===== src/rtl/uart_rx_fifo_if.sv =====
// uart_rx_fifo_if: byte stream between the UART receiver, the FIFO and the debug unit.
// master = receiver/debug side, slave = FIFO.
interface uart_rx_fifo_if #(
  parameter int unsigned N_DATA = 8,
  parameter int unsigned ADDR_W = 4
);
  logic              wr;
  logic [N_DATA-1:0] wr_data;
  logic              rd;
  logic              flush;
  logic              clr_ovf;
  logic [N_DATA-1:0] din;
  logic              empty;
  logic              full;
  logic [ADDR_W:0]   count;
  logic              overflow;

  modport master (
    output wr, wr_data, rd, flush, clr_ovf,
    input  din, empty, full, count, overflow
  );

  modport slave (
    input  wr, wr_data, rd, flush, clr_ovf,
    output din, empty, full, count, overflow
  );
endinterface


===== src/rtl/uart_rx_fifo.sv =====
// uart_rx_fifo: 2^ADDR_W x N_DATA byte FIFO from the UART receiver to the debug unit.
// Sticky overflow on a dropped write. Optional macro RX_FIFO_FWFT_EN selects
// first-word fall-through output; default is a registered read (din valid the
// cycle after the accepted pop).
module uart_rx_fifo #(
  parameter int unsigned N_DATA = 8,
  parameter int unsigned ADDR_W = 4
) (
  input  logic            clock,
  input  logic            reset,
  uart_rx_fifo_if.slave   bus
);
  localparam int unsigned DEPTH = 1 << ADDR_W;
  localparam int unsigned CNT_W = ADDR_W + 1;

  logic [N_DATA-1:0] mem_q [DEPTH];
  logic [ADDR_W-1:0] wp_q, wp_d;
  logic [ADDR_W-1:0] rp_q, rp_d;
  logic [CNT_W-1:0]  count_q, count_d;
  logic              ovf_q, ovf_d;
  logic              empty_c, full_c, rd_acc_c, wr_acc_c;

  // Flags come from the registered occupancy; a pop may free the slot a write needs.
  assign empty_c  = (count_q == '0);
  assign full_c   = (count_q == CNT_W'(DEPTH));
  assign rd_acc_c = bus.rd & ~empty_c;
  assign wr_acc_c = bus.wr & (~full_c | rd_acc_c);

  // Next-state for pointers, occupancy and sticky overflow; flush overrides traffic.
  always_comb begin
    wp_d    = wp_q;
    rp_d    = rp_q;
    count_d = count_q;
    ovf_d   = ovf_q;
    if (bus.flush) begin
      wp_d    = '0;
      rp_d    = '0;
      count_d = '0;
    end else begin
      if (wr_acc_c) wp_d = wp_q + ADDR_W'(1);
      if (rd_acc_c) rp_d = rp_q + ADDR_W'(1);
      if (wr_acc_c && !rd_acc_c)      count_d = count_q + CNT_W'(1);
      else if (rd_acc_c && !wr_acc_c) count_d = count_q - CNT_W'(1);
    end
    if (bus.clr_ovf) ovf_d = 1'b0;
    if (!bus.flush && bus.wr && !wr_acc_c) ovf_d = 1'b1;
  end

  // Control state register.
  always_ff @(posedge clock or posedge reset) begin
    if (reset) begin
      wp_q    <= '0;
      rp_q    <= '0;
      count_q <= '0;
      ovf_q   <= 1'b0;
    end else begin
      wp_q    <= wp_d;
      rp_q    <= rp_d;
      count_q <= count_d;
      ovf_q   <= ovf_d;
    end
  end

  // Storage array; contents need no reset since pointers gate visibility.
  always_ff @(posedge clock) begin
    if (!bus.flush && wr_acc_c) mem_q[wp_q] <= bus.wr_data;
  end

`ifdef RX_FIFO_FWFT_EN
  // Head byte falls through whenever something is stored.
  assign bus.din = empty_c ? '0 : mem_q[rp_q];
`else
  logic [N_DATA-1:0] din_q, din_d;

  // Popped byte is captured on the accepting edge and held until the next pop.
  always_comb begin
    din_d = din_q;
    if (!bus.flush && rd_acc_c) din_d = mem_q[rp_q];
  end

  // Registered read data.
  always_ff @(posedge clock or posedge reset) begin
    if (reset) din_q <= '0;
    else       din_q <= din_d;
  end

  assign bus.din = din_q;
`endif

  assign bus.empty    = empty_c;
  assign bus.full     = full_c;
  assign bus.count    = count_q;
  assign bus.overflow = ovf_q;
endmodule


===== src/flat_wrapper.sv =====
// flat-port wrapper written by rule: the top's interface ports become plain ports
module uart_rx_fifo_flat 
#(
  parameter int unsigned N_DATA = 8,
  parameter int unsigned ADDR_W = 4
)
  (clock, reset, bus_wr, bus_wr_data, bus_rd, bus_flush, bus_clr_ovf, bus_din, bus_empty, bus_full, bus_count, bus_overflow);
  uart_rx_fifo_if #(.N_DATA(N_DATA), .ADDR_W(ADDR_W)) bus_i ();
  input  logic clock;
  input  logic reset;
  input wire logic [$bits(bus_i.wr)-1:0] bus_wr;
  input wire logic [$bits(bus_i.wr_data)-1:0] bus_wr_data;
  input wire logic [$bits(bus_i.rd)-1:0] bus_rd;
  input wire logic [$bits(bus_i.flush)-1:0] bus_flush;
  input wire logic [$bits(bus_i.clr_ovf)-1:0] bus_clr_ovf;
  output wire logic [$bits(bus_i.din)-1:0] bus_din;
  output wire logic [$bits(bus_i.empty)-1:0] bus_empty;
  output wire logic [$bits(bus_i.full)-1:0] bus_full;
  output wire logic [$bits(bus_i.count)-1:0] bus_count;
  output wire logic [$bits(bus_i.overflow)-1:0] bus_overflow;
  assign bus_i.wr = bus_wr;
  assign bus_i.wr_data = bus_wr_data;
  assign bus_i.rd = bus_rd;
  assign bus_i.flush = bus_flush;
  assign bus_i.clr_ovf = bus_clr_ovf;
  assign bus_din = bus_i.din;
  assign bus_empty = bus_i.empty;
  assign bus_full = bus_i.full;
  assign bus_count = bus_i.count;
  assign bus_overflow = bus_i.overflow;
  uart_rx_fifo #(.N_DATA(N_DATA), .ADDR_W(ADDR_W)) u_core (.clock(clock), .reset(reset), .bus(bus_i));
endmodule

===== config.mk =====
export PLATFORM = ihp-sg13g2
export DESIGN_NAME = uart_rx_fifo_flat
export DESIGN_NICKNAME = d
export VERILOG_FILES = /design/src/rtl/uart_rx_fifo_if.sv /design/src/rtl/uart_rx_fifo.sv /design/src/flat_wrapper.sv
export SDC_FILE = /design/constraint.sdc
export NUM_CORES = 1
export LEC_CHECK = 0
export BUFFER_PORTS_ARGS = -buffer_cell sg13g2_buf_2
export CAP_MARGIN = 0
export CORE_MARGIN = 25
export CORE_UTILIZATION = 50
export DETAILED_ROUTE_END_ITERATION = 8
export GPL_TIMING_DRIVEN = 0
export PLACE_DENSITY = 0.69
export SYNTH_ARGS = -nofsm -noshare
export SYNTH_HDL_FRONTEND = slang
export SYNTH_SLANG_ARGS = --single-unit
export TNS_END_PERCENT = 10

===== constraint.sdc =====
create_clock -name clock -period 1.73 [get_ports clock]
set_input_delay 0.346 -clock clock [delete_from_list [all_inputs] [get_ports clock]]
set_output_delay 0.346 -clock clock [all_outputs]
set_load 0.01 [all_outputs]

; Word level (Yosys, flattened, before mapping)
; Memory sizes are Yosys's and may differ from the RTL's. A register that Yosys moved wholly into a read port is not among the register bits.
; Index checks and enable logic that the tools add are counted.
[op_classes]
n_addsub = 4
eq_ne = 1
n_mux = 11
bitwise_logic = 5
reduce_logical = 14
[ops]
columns = cell, count
row1 = 4-bit 2-to-1 mux, 4
row2 = 5-bit 2-to-1 mux, 3
row3 = "4-bit by 1-bit adder with 4-bit output, second input constant", 2
row4 = 1-bit logical AND, 6
row5 = 2-bit nonzero test, 3
row6 = "5-bit by 1-bit adder with 5-bit output, second input constant", 1
row7 = "5-bit equality test, second input constant", 1
row8 = 5-bit zero test, 1
row9 = "5-bit by 1-bit subtractor with 5-bit output, second input constant", 1
row10 = 1-bit 2-to-1 mux, 4
row11 = 1-bit zero test, 3
row12 = 3-bit nonzero test, 1
row13 = 1-bit bitwise AND, 2
row14 = 1-bit NOT, 2
row15 = 1-bit OR, 1
[totals]
register_bits = 14
ram_bits = 128
word_cells = 40
memories = 1
[mem_list]
columns = name, depth, word_bits, rd, rd_ports_with_merged_regs, write_ports, line_no
row1 = u_core.mem_q, 16, 8, 1, 1, 1, uart_rx_fifo.sv:16  ; logic [N_DATA-1:0] mem_q [DEPTH];

; Longest topological paths before layout
; Gate-level depths: netlist of run 1.
[depth]
ltp_word = 10
ltp_mapped = 8
depth_no_buf = 6

; Worst setup path after synthesis of run 1
; OpenSTA, ideal clock, no wires.
[synth_timing]
path_type = flip-flop to flip-flop
startpoint = register u_core.count_q[0], in the netlist u_core.bus.count[0]
endpoint = memory u_core.mem_q[5][0]
arrival_time_ns = 1.123
required_time_ns = 1.608
slack_ns = 0.485
stages_incl_launch_ff = 9
cell_sequence = dfrbpq_1 buf_16 or4_1 buf_8 or2_2 buf_2 nand4_1 buf_8 mux2_1
[synth_between]
elab_chain_cells = 8
elab_cells_between_ends = 10
[synth_rtl]
columns = element, line_no
row1 = from (decl), uart_rx_fifo.sv:19  ; logic [CNT_W-1:0] count_q, count_d;
row2 = from (signal assigned), uart_rx_fifo.sv:59  ; count_q <= count_d;
row3 = 5-bit zero test, uart_rx_fifo.sv:24  ; assign empty_c = (count_q == '0);
row4 = 1-bit NOT, uart_rx_fifo.sv:26  ; assign rd_acc_c = bus.rd & ~empty_c;
row5 = 1-bit bitwise AND, uart_rx_fifo.sv:26
row6 = 1-bit OR *, uart_rx_fifo.sv:27  ; assign wr_acc_c = bus.wr & (~full_c | rd_acc_c);
row7 = 1-bit bitwise AND *, uart_rx_fifo.sv:27
row8 = 1-bit logical AND *, uart_rx_fifo.sv:66  ; if (!bus.flush && wr_acc_c) mem_q[wp_q] <= bus.wr_data;
row9 = 1-bit 2-to-1 mux *, uart_rx_fifo.sv:66
row10 = 1-bit 2-to-1 mux (not written as such) *, uart_rx_fifo.sv:66
row11 = to (decl), uart_rx_fifo.sv:16
; Every way passes the cells marked *; elsewhere a longest branch is shown, timed or not.

; Final worst setup path of run 1
[layout_timing]
startpoint = register u_core.count_q[0], in the netlist u_core.bus.count[0]
endpoint = output port bus_empty
[layout_between]
elab_chain_cells = 1
[layout_rtl]
columns = element, line_no
row1 = 5-bit zero test, uart_rx_fifo.sv:24
row2 = to (decl), flat_wrapper.sv:17  ; output wire logic [$bits(bus_i.empty)-1:0] bus_empty;
; No other way between the ends.

==> run_results.csv, run 1 <==
group,metric,value,unit
status,status,"finished with violations",
status,violations,"max-fanout violations",
placed_design,dp_hpwl,16.9,mm
yosys,synth_ff_type,"dfrbpq_1",
cts,path_clk_slew,0.03,ns
critical_path,end_kind,"primary output",
yosys,ys_warn_count,1,
grt,grt_start_max_net_pins,17,
floorplan,dieArea,45000,um^2
sta,period_share,0.938,
power_and_ir_drop,switching_share,0.168,
detailed_routing,dr.pass1.iters,4,
cts,h-tree-depth,5,
yosys,ys_seq_area_frac,0.559,
critical_path,required,1.38,ns
cts,cts_tree,"done",
power_and_ir_drop,power.switching,1720,uW
cells_and_area,n_antenna_cell,0,
floorplan,fp.dieH,212,um
detailed_routing,routed_via_density,6.05,
sta,worst_pin_slew,0.421,ns
sta,fmax,616,MHz
sta,maxSlewViolCount,0,
cells_and_area,synthToLayoutAreaGrowth,21.7,%
power_and_ir_drop,share_seq_of_total_power,0.519,
sta,slew_headroom,0.832,
grt,grt_pass1_vias,4766,
sta,skew,0.0136,ns
critical_path,start_kind,"flip-flop",
critical_path,path_class,"flip-flop to primary output",
yosys,syn-instance-count,485,
power_and_ir_drop,p_leak,0.728,uW
critical_path,cp_slowest_cell,"dfrbpq_1",
yosys,yosys_register_bits,150,
sta,final-hold-violation-count,0,
floorplan,core,25600,um^2
cts,clkLatencyLatePin,0.38,ns
power_and_ir_drop,pwr-share-clk,0.388,
detailed_routing,drc_errors,0,
cells_and_area,layout-drive-gt1-share,0.163,
hold_path,min_path_type,"input port to flip-flop",
cts,cts_root_buffer,"buf_8",
grt,grt_use_total,0.0754,
floorplan,die_w,212,um
sta,drv_fanout,1,
sta,setup_violations,0,
grt,grt_overflow,0,
critical_path,worst-path-buf-inv,4,
critical_path,worstPathArrival,1.28,ns
detailed_routing,vias,4335,
yosys,synth_cell_types,35,
power_and_ir_drop,power_density,641,nW/um^2
yosys,synthesis.area,13200,um^2
detailed_routing,ant_nets,0,
critical_path,worstPathCellList,"buf_16 > buf_2 > nor4_2 > nand2b_2 > inv_1 > buf_2",
power_and_ir_drop,p_int,8530,uW
detailed_routing,wl,24.5,mm
detailed_routing,drt_iter0_markers,286,
floorplan,core.rowCount,42,
yosys,syn_area_per_cell,27.1,um^2
critical_path,crit_path_max_incr_delay,0.21,ns
cells_and_area,num-fill-cells,1166,
floorplan,start_util,0.514,
cts,cts_hold_buffers,0,
flow_run,drv_cap,0,
critical_path,path_delay_family,"buffers and inverters",
detailed_routing,wl_per_cell,34.2,um
cts,clk_path_buf_depth,3,
critical_path,path_max_fanout,8,
cts,cts_buffers,49,
power_and_ir_drop,ir_worst_vdd,0.00448,V
cells_and_area,final_nets,723,
sta,min_period,1.62,ns
cts,clock-sinks,150,
sta,fin_tns_setup,0,ns
placed_design,routabilityCongestion,0.472,
critical_path,crit_top_cell,"buf_2",
power_and_ir_drop,p_total,10300,uW
power_and_ir_drop,combinationalPowerShare,0.093,
floorplan,nWellTaps,0,
grt,grt_pass1_wl,37.3,mm
grt,antenna_found_initial,0,
placed_design,io_buffers,18,
floorplan,ioPinCount,30,
## per-stage QoR
step                hold WS (ns)  area, um^2  utilization  setup slack (ns)  cells
CTS                        0.139       16000        0.624           0.00598    714
detailed placement         0.310       14400        0.563           -0.0273    655
finish                     0.163       16000        0.625             0.107    717
floorplan                  0.292       14100            -             0.485    612
global route               0.161       16000        0.625           -0.0190    717
global placement           0.280       14200        0.556             0.291    630
## final timing paths
kind                                                        end  slack [ns]  cells after the start                       startpoint
worst max-delay path                                  bus_empty        0.11                      6  u_core.bus.count[0]$_DFFE_PP0P_
worst min-delay path            u_core.bus.count[3]$_DFFE_PP0P_        0.16                      2                        bus_flush
worst max register to register    u_core.bus.din[5]$_DFFE_PP0P_        0.21                      6       u_core.rp_q[2]$_DFFE_PP0P_
worst min register to register     u_core.mem_q[3][4]$_DFFE_PP_        0.31                      1     u_core.mem_q[3][4]$_DFFE_PP_
max in group asynchronous            u_core.wp_q[3]$_DFFE_PP0P_        0.90                      4                            reset
min in group asynchronous         u_core.bus.din[2]$_DFFE_PP0P_        0.53                      3                            reset
## sequential cells by signal (all words and copies together) (netlist names)
register	count
u_core.wp_q	4
u_core.rp_q	4
u_core.bus.overflow	1
u_core.mem_q	128
u_core.bus.count	5
u_core.bus.din	8
## cell usage in the layout (no fill, tap or decap), types with 7 or more instances in the layout
master      n
buf_1      46
buf_16     17
buf_2      28
buf_4      14
buf_8      47
dfrbpq_1  150
inv_1      15
mux2_1    137
mux4_1     40
nand2_1     9
nand3_1     8
nand4_1     7
nor2_1     19
tiehi     128
## metal layers
layer,wire (um),share of wire,up-vias,GRT usage
Metal5,0,0,-,0
Metal4,426,0.017,0,0.00146
Metal3,10300,0.42,64,0.116
Metal1,-,-,2262,-
Metal2,13800,0.56,2009,0.193
## cell families (layout without fill, tap and decap cells)
kind of cell | after synthesis | after routing | synth area share
other | 1 | 128 | 0.000552
muxes | 178 | 178 | 0.306
buffers and inverters | 62 | 167 | 0.0624
DFF | 150 | 150 | 0.559
and+or+nand+nor | 73 | 73 | 0.0527
AOI/OAI and AO/OA | 10 | 10 | 0.00703
xor gates and xnor gates | 11 | 11 | 0.0121
## power by group through the flow
stage               logic [uW]  registers (uW)  clock network, uW
global placement           914            5340                  0
CTS                        949            5320               4000
finish                     954            5320               3980
floorplan                  689            5340                  0
detailed placement         940            5360                  0
global route              1040            5340               4180
## final cells by class
cell class,instances,area (um^2),area share
plain buffers,57,793,0.0495
multi-input cells,272,4980,0.311
flip-flops and latches,150,7350,0.459
inverters,5,27.2,0.00170
clock inverters,10,54.4,0.00340
repair buffers,46,374,0.0234
tie cells,128,929,0.0580
clock buffers,49,1500,0.0940
## what timing repair did
item,in CTS,in global routing
resized for setup,2,2
pin swaps,0,1
endpoints found under the setup margin,4,3
setup buffers,0,3
endpoints found under the hold margin,0,0
## synth_stat cells, types with 2 or more instances
cell type	count	share of area
inv_1	5	0.0021
dfrbpq_1	150	0.56
nor2_2	2	0.0017
buf_8	14	0.025
nor2_1	19	0.010
or2_2	2	0.0017
nand4_1	7	0.0058
xnor2_1	5	0.0055
nand3_1	8	0.0055
buf_2	6	0.0041
o21ai_1	5	0.0034
mux2_1	137	0.19
nor3_2	2	0.0025
nand2b_1	5	0.0034
buf_4	14	0.015
nand2b_2	2	0.0022
nand2_1	9	0.0050
mux4_1	40	0.12
buf_1	22	0.012
xor2_1	6	0.0066
nor4_1	4	0.0033
a21oi_1	4	0.0028
nor3_1	5	0.0034
Power figures use the tool's default switching activity.
==> inputs of run 2 (changes only) <==
--- a/config.mk
+++ b/config.mk
@@ -7,11 +7,13 @@
 export LEC_CHECK = 0
 export BUFFER_PORTS_ARGS = -buffer_cell sg13g2_buf_2
 export CAP_MARGIN = 0
-export CORE_MARGIN = 25
+export CELL_PAD_IN_SITES_DETAIL_PLACEMENT = 0
+export CELL_PAD_IN_SITES_GLOBAL_PLACEMENT = 1
+export CORE_MARGIN = 18
 export CORE_UTILIZATION = 50
 export DETAILED_ROUTE_END_ITERATION = 8
 export GPL_TIMING_DRIVEN = 0
-export PLACE_DENSITY = 0.69
+export PLACE_DENSITY_LB_ADDON = 0.1
 export SYNTH_ARGS = -nofsm -noshare
 export SYNTH_HDL_FRONTEND = slang
 export SYNTH_SLANG_ARGS = --single-unit
==> run_results.csv, run 2 (synthesized netlist as in run 1, its figures left out) <==
group,metric,value,unit
cells_and_area,n_antenna_cell,0,
sta,maxSlewViolCount,0,
critical_path,r2r-start,"u_core.rp_q[2]$_DFFE_PP0P_",
power_and_ir_drop,power_density,641,nW/um^2
cts,path_clk_slew,0.03,ns
cts,h-tree-depth,5,
floorplan,dieArea,39300,um^2
detailed_routing,drc_errors,0,
detailed_routing,drt_iter0_markers,250,
power_and_ir_drop,power.switching,1740,uW
critical_path,reg2reg_depth,6,
cts,cts_hold_buffers,0,
cells_and_area,largest_reg_flops,128,
critical_path,start_kind,"flip-flop",
hold_path,min_path_type,"input port to flip-flop",
critical_path,path_max_fanout,8,
power_and_ir_drop,p_leak,0.722,uW
cts,clkLatencyLatePin,0.37,ns
cts,clk_path_buf_depth,3,
cells_and_area,top_register,"u_core.mem_q",
power_and_ir_drop,p_int,8530,uW
grt,grt_pass1_wl,37.0,mm
floorplan,nWellTaps,0,
sta,final-hold-violation-count,0,
hold_path,hp-start,"bus_clr_ovf",
critical_path,worstPathCellList,"buf_16 > buf_2 > nor4_2 > buf_1 > and2_1 > buf_2",
sta,skew,0.0101,ns
critical_path,crit_top_cell,"buf_2",
cells_and_area,mostFrequentLayoutCells,"150 x dfrbpq_1, 137 x mux2_1, 128 x tiehi",
floorplan,die_w,198,um
power_and_ir_drop,pwr-share-clk,0.389,
sta,period_share,0.958,
grt,grt_pass1_vias,4677,
detailed_routing,ant_nets,0,
sta,drv_fanout,1,
power_and_ir_drop,share_seq_of_total_power,0.518,
flow_run,drv_cap,0,
sta,setup_violations,0,
critical_path,path_class,"flip-flop to primary output",
critical_path,crit_path_max_incr_delay,0.23,ns
cells_and_area,synthToLayoutAreaGrowth,21.8,%
power_and_ir_drop,ir_worst_vdd,0.00413,V
floorplan,core.rowCount,42,
grt,grt_use_total,0.0869,
sta,slew_headroom,0.820,
detailed_routing,dr.pass1.iters,4,
cts,cts_tree,"done",
critical_path,reg2reg_setup_slack,0.24,ns
grt,grt_overflow,0,
placed_design,dp_hpwl,16.6,mm
detailed_routing,wl_per_cell,34.5,um
critical_path,required,1.38,ns
cells_and_area,num-fill-cells,1223,
detailed_routing,wl,24.8,mm
grt,antenna_found_initial,0,
cts,cts_buffers,49,
detailed_routing,vias,4330,
hold_path,hold_end,"u_core.bus.overflow$_DFFE_PP0P_",
cts,clock-sinks,150,
floorplan,ioPinCount,30,
critical_path,cp_slowest_cell,"nor4_2",
sta,worst_pin_slew,0.452,ns
cells_and_area,layout-drive-gt1-share,0.164,
sta,min_period,1.66,ns
cells_and_area,layout_commonest_cell,"dfrbpq_1",
power_and_ir_drop,p_total,10300,uW
placed_design,routabilityCongestion,0.445,
placed_design,io_buffers,18,
critical_path,worstPathArrival,1.31,ns
floorplan,start_util,0.512,
power_and_ir_drop,combinationalPowerShare,0.093,
cells_and_area,utilization,0.624,
power_and_ir_drop,switching_share,0.169,
cells_and_area,final_nets,724,
floorplan,fp.dieH,198,um
detailed_routing,routed_via_density,6.03,
hold_path,min_path_cells,3,
grt,grt_start_max_net_pins,17,
sta,fmax,604,MHz
status,violations,"max-fanout violations",
critical_path,end_kind,"primary output",
cts,cts_root_buffer,"buf_8",
floorplan,core,25700,um^2
status,status,"finished with violations",
critical_path,r2r_end,"u_core.bus.din[7]$_DFFE_PP0P_",
[run 2: worst max path at each step]
stage / depth (start not counted) / from / slack (ns) / to
floorplan: 8 / u_core.bus.count[0]$_DFFE_PP0P_ / 0.48 / u_core.mem_q[5][0]$_DFFE_PP_
global placement: 5 / u_core.rp_q[2]$_DFFE_PP0P_ / 0.34 / u_core.bus.din[7]$_DFFE_PP0P_
detailed placement: 6 / u_core.rp_q[2]$_DFFE_PP0P_ / -0.02 / u_core.bus.din[7]$_DFFE_PP0P_
CTS: 6 / u_core.bus.count[0]$_DFFE_PP0P_ / 0.009 / bus_empty
global route: 6 / u_core.bus.count[0]$_DFFE_PP0P_ / -0.02 / bus_full
finish: 6 / u_core.bus.count[0]$_DFFE_PP0P_ / 0.07 / bus_full
[run 2: layout make-up]
| cell class | count | area [um^2] | share of cell area |
|---|---|---|---|
| sequential | 150 | 7350 | 0.459 |
| clock inverter | 10 | 54.4 | 0.00340 |
| multi-input combinational | 272 | 4980 | 0.311 |
| tie | 128 | 929 | 0.0580 |
| inverter | 5 | 29.0 | 0.00181 |
| timing repair buffer | 47 | 381 | 0.0238 |
| clock buffer | 49 | 1500 | 0.0939 |
| buffer | 57 | 793 | 0.0495 |
[run 2: power groups by stage]
stage          clock (uW)  combinational [uW]  sequential, uW
2_1_floorplan           0                 689            5340
5_1_grt              4180                1030            5350
4_1_cts              4010                 942            5320
3_3_place_gp            0                 911            5350
6_report             4000                 951            5320
3_5_place_dp            0                 935            5360
[run 2: timing repair]
item | 4_1_cts | 5_1_grt
setup buffers | 0 | 3
pin swaps | 1 | 1
gates resized for setup | 1 | 4
endpoints found under the setup margin | 5 | 3
[run 2: through the flow]
| stage | std cells | setup TNS [ns] | setup WS (ns) | hold slack, ns | area (um^2) |
|---|---|---|---|---|---|
| floorplan | 612 | 0 | 0.485 | 0.292 | 14100 |
| global placement | 630 | 0 | 0.336 | 0.283 | 14200 |
| detailed placement | 656 | -0.0376 | -0.0160 | 0.290 | 14400 |
| CTS | 715 | 0 | 0.00920 | 0.140 | 16000 |
| global route | 718 | -0.0237 | -0.0237 | 0.140 | 16000 |
| finish | 718 | 0 | 0.0732 | 0.153 | 16000 |
[run 2: worst max-delay path, delay by kind of cell, from the launching register on]
family	cells	cell delay [ns]
buf+inv	4	0.41
simple gates	2	0.32
flops	1	0.21
[run 2: routing by layer]
| layer | track usage | vias up | wire [um] |
|---|---|---|---|
| Metal1 | - | 2249 | - |
| Metal2 | 0.223 | 2049 | 13700 |
| Metal3 | 0.134 | 32 | 10800 |
| Metal4 | 0.000339 | 0 | 262 |
| Metal5 | 0 | - | 0 |
==> inputs of run 3 (changes only) <==
--- a/config.mk
+++ b/config.mk
@@ -7,7 +7,7 @@
 export LEC_CHECK = 0
 export BUFFER_PORTS_ARGS = -buffer_cell sg13g2_buf_2
 export CAP_MARGIN = 0
-export CELL_PAD_IN_SITES_DETAIL_PLACEMENT = 0
+export CELL_PAD_IN_SITES_DETAIL_PLACEMENT = 1
 export CELL_PAD_IN_SITES_GLOBAL_PLACEMENT = 1
 export CORE_MARGIN = 18
 export CORE_UTILIZATION = 50
==> run_results.csv, run 3 (synthesized netlist as in run 1, its figures left out) <==
group,metric,value,unit
placed_design,routabilityCongestion,0.445,
cells_and_area,layout_commonest_cell,"dfrbpq_1",
cells_and_area,final_nets,723,
floorplan,dieArea,39300,um^2
critical_path,worst-path-buf-inv,4,
status,violations,"max-fanout violations",
cells_and_area,fin_area,16000,um^2
power_and_ir_drop,ir_worst_vdd,0.00485,V
critical_path,start_kind,"flip-flop",
floorplan,ioPinCount,30,
sta,skew,0.0158,ns
sta,slew_headroom,0.817,
cells_and_area,largest_reg_flops,128,
cts,cts_root_buffer,"buf_8",
critical_path,end_kind,"primary output",
power_and_ir_drop,p_total,10200,uW
grt,grt_start_max_net_pins,17,
flow_run,drv_cap,0,
placed_design,io_buffers,18,
critical_path,path_delay_family,"buffers and inverters",
sta,fmax,607,MHz
status,status,"finished with violations",
critical_path,required,1.38,ns
critical_path,startpoint,"u_core.bus.count[0]$_DFFE_PP0P_",
critical_path,worstPathArrival,1.30,ns
sta,drv_fanout,1,
detailed_routing,drc_errors,0,
sta,worst_pin_slew,0.459,ns
cts,clkLatencyLatePin,0.38,ns
critical_path,cp_slowest_cell,"nor4_2",
sta,final-hold-violation-count,0,
floorplan,nWellTaps,0,
cts,clk_path_buf_depth,3,
cells_and_area,utilization,0.623,
cells_and_area,n_antenna_cell,0,
grt,grt_pass1_vias,4875,
critical_path,path_class,"flip-flop to primary output",
cells_and_area,num-fill-cells,1405,
critical_path,r2r-start,"u_core.rp_q[1]$_DFFE_PP0P_",
cts,cts_buffers,49,
detailed_routing,wl,26.1,mm
sta,min_period,1.65,ns
critical_path,crit_top_cell,"buf_2",
detailed_routing,ant_nets,0,
floorplan,core,25700,um^2
grt,grt_pass1_wl,39.1,mm
cts,clock-sinks,150,
detailed_routing,routed_via_density,6.06,
cells_and_area,synthToLayoutAreaGrowth,21.7,%
floorplan,start_util,0.512,
floorplan,core.rowCount,42,
power_and_ir_drop,p_leak,0.668,uW
hold_path,hp-start,"bus_flush",
cts,h-tree-depth,5,
grt,antenna_found_initial,0,
cells_and_area,mostFrequentLayoutCells,"150 x dfrbpq_1, 137 x mux2_1, 128 x tiehi",
hold_path,min_path_type,"input port to flip-flop",
critical_path,path_max_fanout,8,
detailed_routing,wl_per_cell,36.3,um
floorplan,fp.dieH,198,um
cells_and_area,top_register,"u_core.mem_q",
detailed_routing,drt_iter0_markers,242,
placed_design,dp_hpwl,17.5,mm
sta,setup_violations,0,
power_and_ir_drop,power_density,640,nW/um^2
sta,maxSlewViolCount,0,
critical_path,crit_path_max_incr_delay,0.23,ns
sta,timing.hold.ws,0.163,ns
placed_design,dpl_cell_area,14400,um^2
cells_and_area,layout-drive-gt1-share,0.163,
cts,cts_tree,"done",
cts,cts_hold_buffers,0,
sta,period_share,0.953,
detailed_routing,dr.pass1.iters,4,
critical_path,worstPathCellList,"buf_16 > buf_2 > nor4_2 > nand2b_2 > inv_1 > buf_2",
grt,grt_overflow,0,
floorplan,die_w,198,um
detailed_routing,vias,4344,
grt,grt_use_total,0.0915,
cts,path_clk_slew,0.03,ns
-- run 3: cell types whose count changed in the layout (fill, tap and decap cells not counted), sizes merged --
cell	before	now
buf	153	152
-- run 3: worst paths after layout --
| check | to | slack, ns | cells after the start |
|---|---|---|---|
| max in group asynchronous | u_core.bus.count[0]$_DFFE_PP0P_ | 0.70 | 5 |
| min | u_core.bus.count[3]$_DFFE_PP0P_ | 0.16 | 2 |
| min reg2reg | u_core.bus.overflow$_DFFE_PP0P_ | 0.30 | 2 |
| min in group asynchronous | u_core.bus.din[2]$_DFFE_PP0P_ | 0.50 | 3 |
| max | bus_empty | 0.08 | 6 |
| max reg2reg | u_core.rp_q[3]$_DFFE_PP0P_ | 0.23 | 7 |
-- run 3: worst reg2reg max path, stage by stage, from the launching register on --
cell	delay, ns
dfrbpq_1	0.16
buf_1	0.16
buf_2	0.18
buf_1	0.40
nand3_1	0.15
nor3_1	0.14
xnor2_1	0.12
nor2_1	0.06
-- run 3: metrics by stage --
stage	std cells	setup WS [ns]	TNS (ns)
6_report	717	0.0817	0
5_1_grt	717	-0.00121	-0.00121
4_1_cts	716	0.00889	0
3_5_place_dp	656	0.0111	0
3_3_place_gp	630	0.336	0
2_1_floorplan	612	0.485	0
-- run 3: timing repair --
item	CTS	global route
setup endpoints to repair	1	7
pin swaps	1	1
setup buffers	1	1
gates resized for setup	0	4
cloned	0	0
-- run 3: power by group --
group / switching [uW] / internal, uW
clock: 1210 / 2760
sequential: 133 / 5190
combinational: 382 / 576
total: 1720 / 8530
-- run 3: cell type report --
| class | count | area, um^2 | area share |
|---|---|---|---|
| tie cells | 128 | 929 | 0.0580 |
| repair buffers | 46 | 374 | 0.0234 |
| inverters | 5 | 27.2 | 0.00170 |
| clock buffers | 49 | 1500 | 0.0940 |
| flip-flops and latches | 150 | 7350 | 0.459 |
| multi-input cells | 272 | 4980 | 0.311 |
| clock inverters | 10 | 54.4 | 0.00340 |
| plain buffers | 57 | 793 | 0.0495 |
-- run 3: routing by layer --
| metal | track usage | wire length (um) |
|---|---|---|
| Metal2 | 0.233 | 14700 |
| Metal3 | 0.143 | 11300 |
| Metal4 | 0 | 89 |
| Metal5 | 0 | 0 |
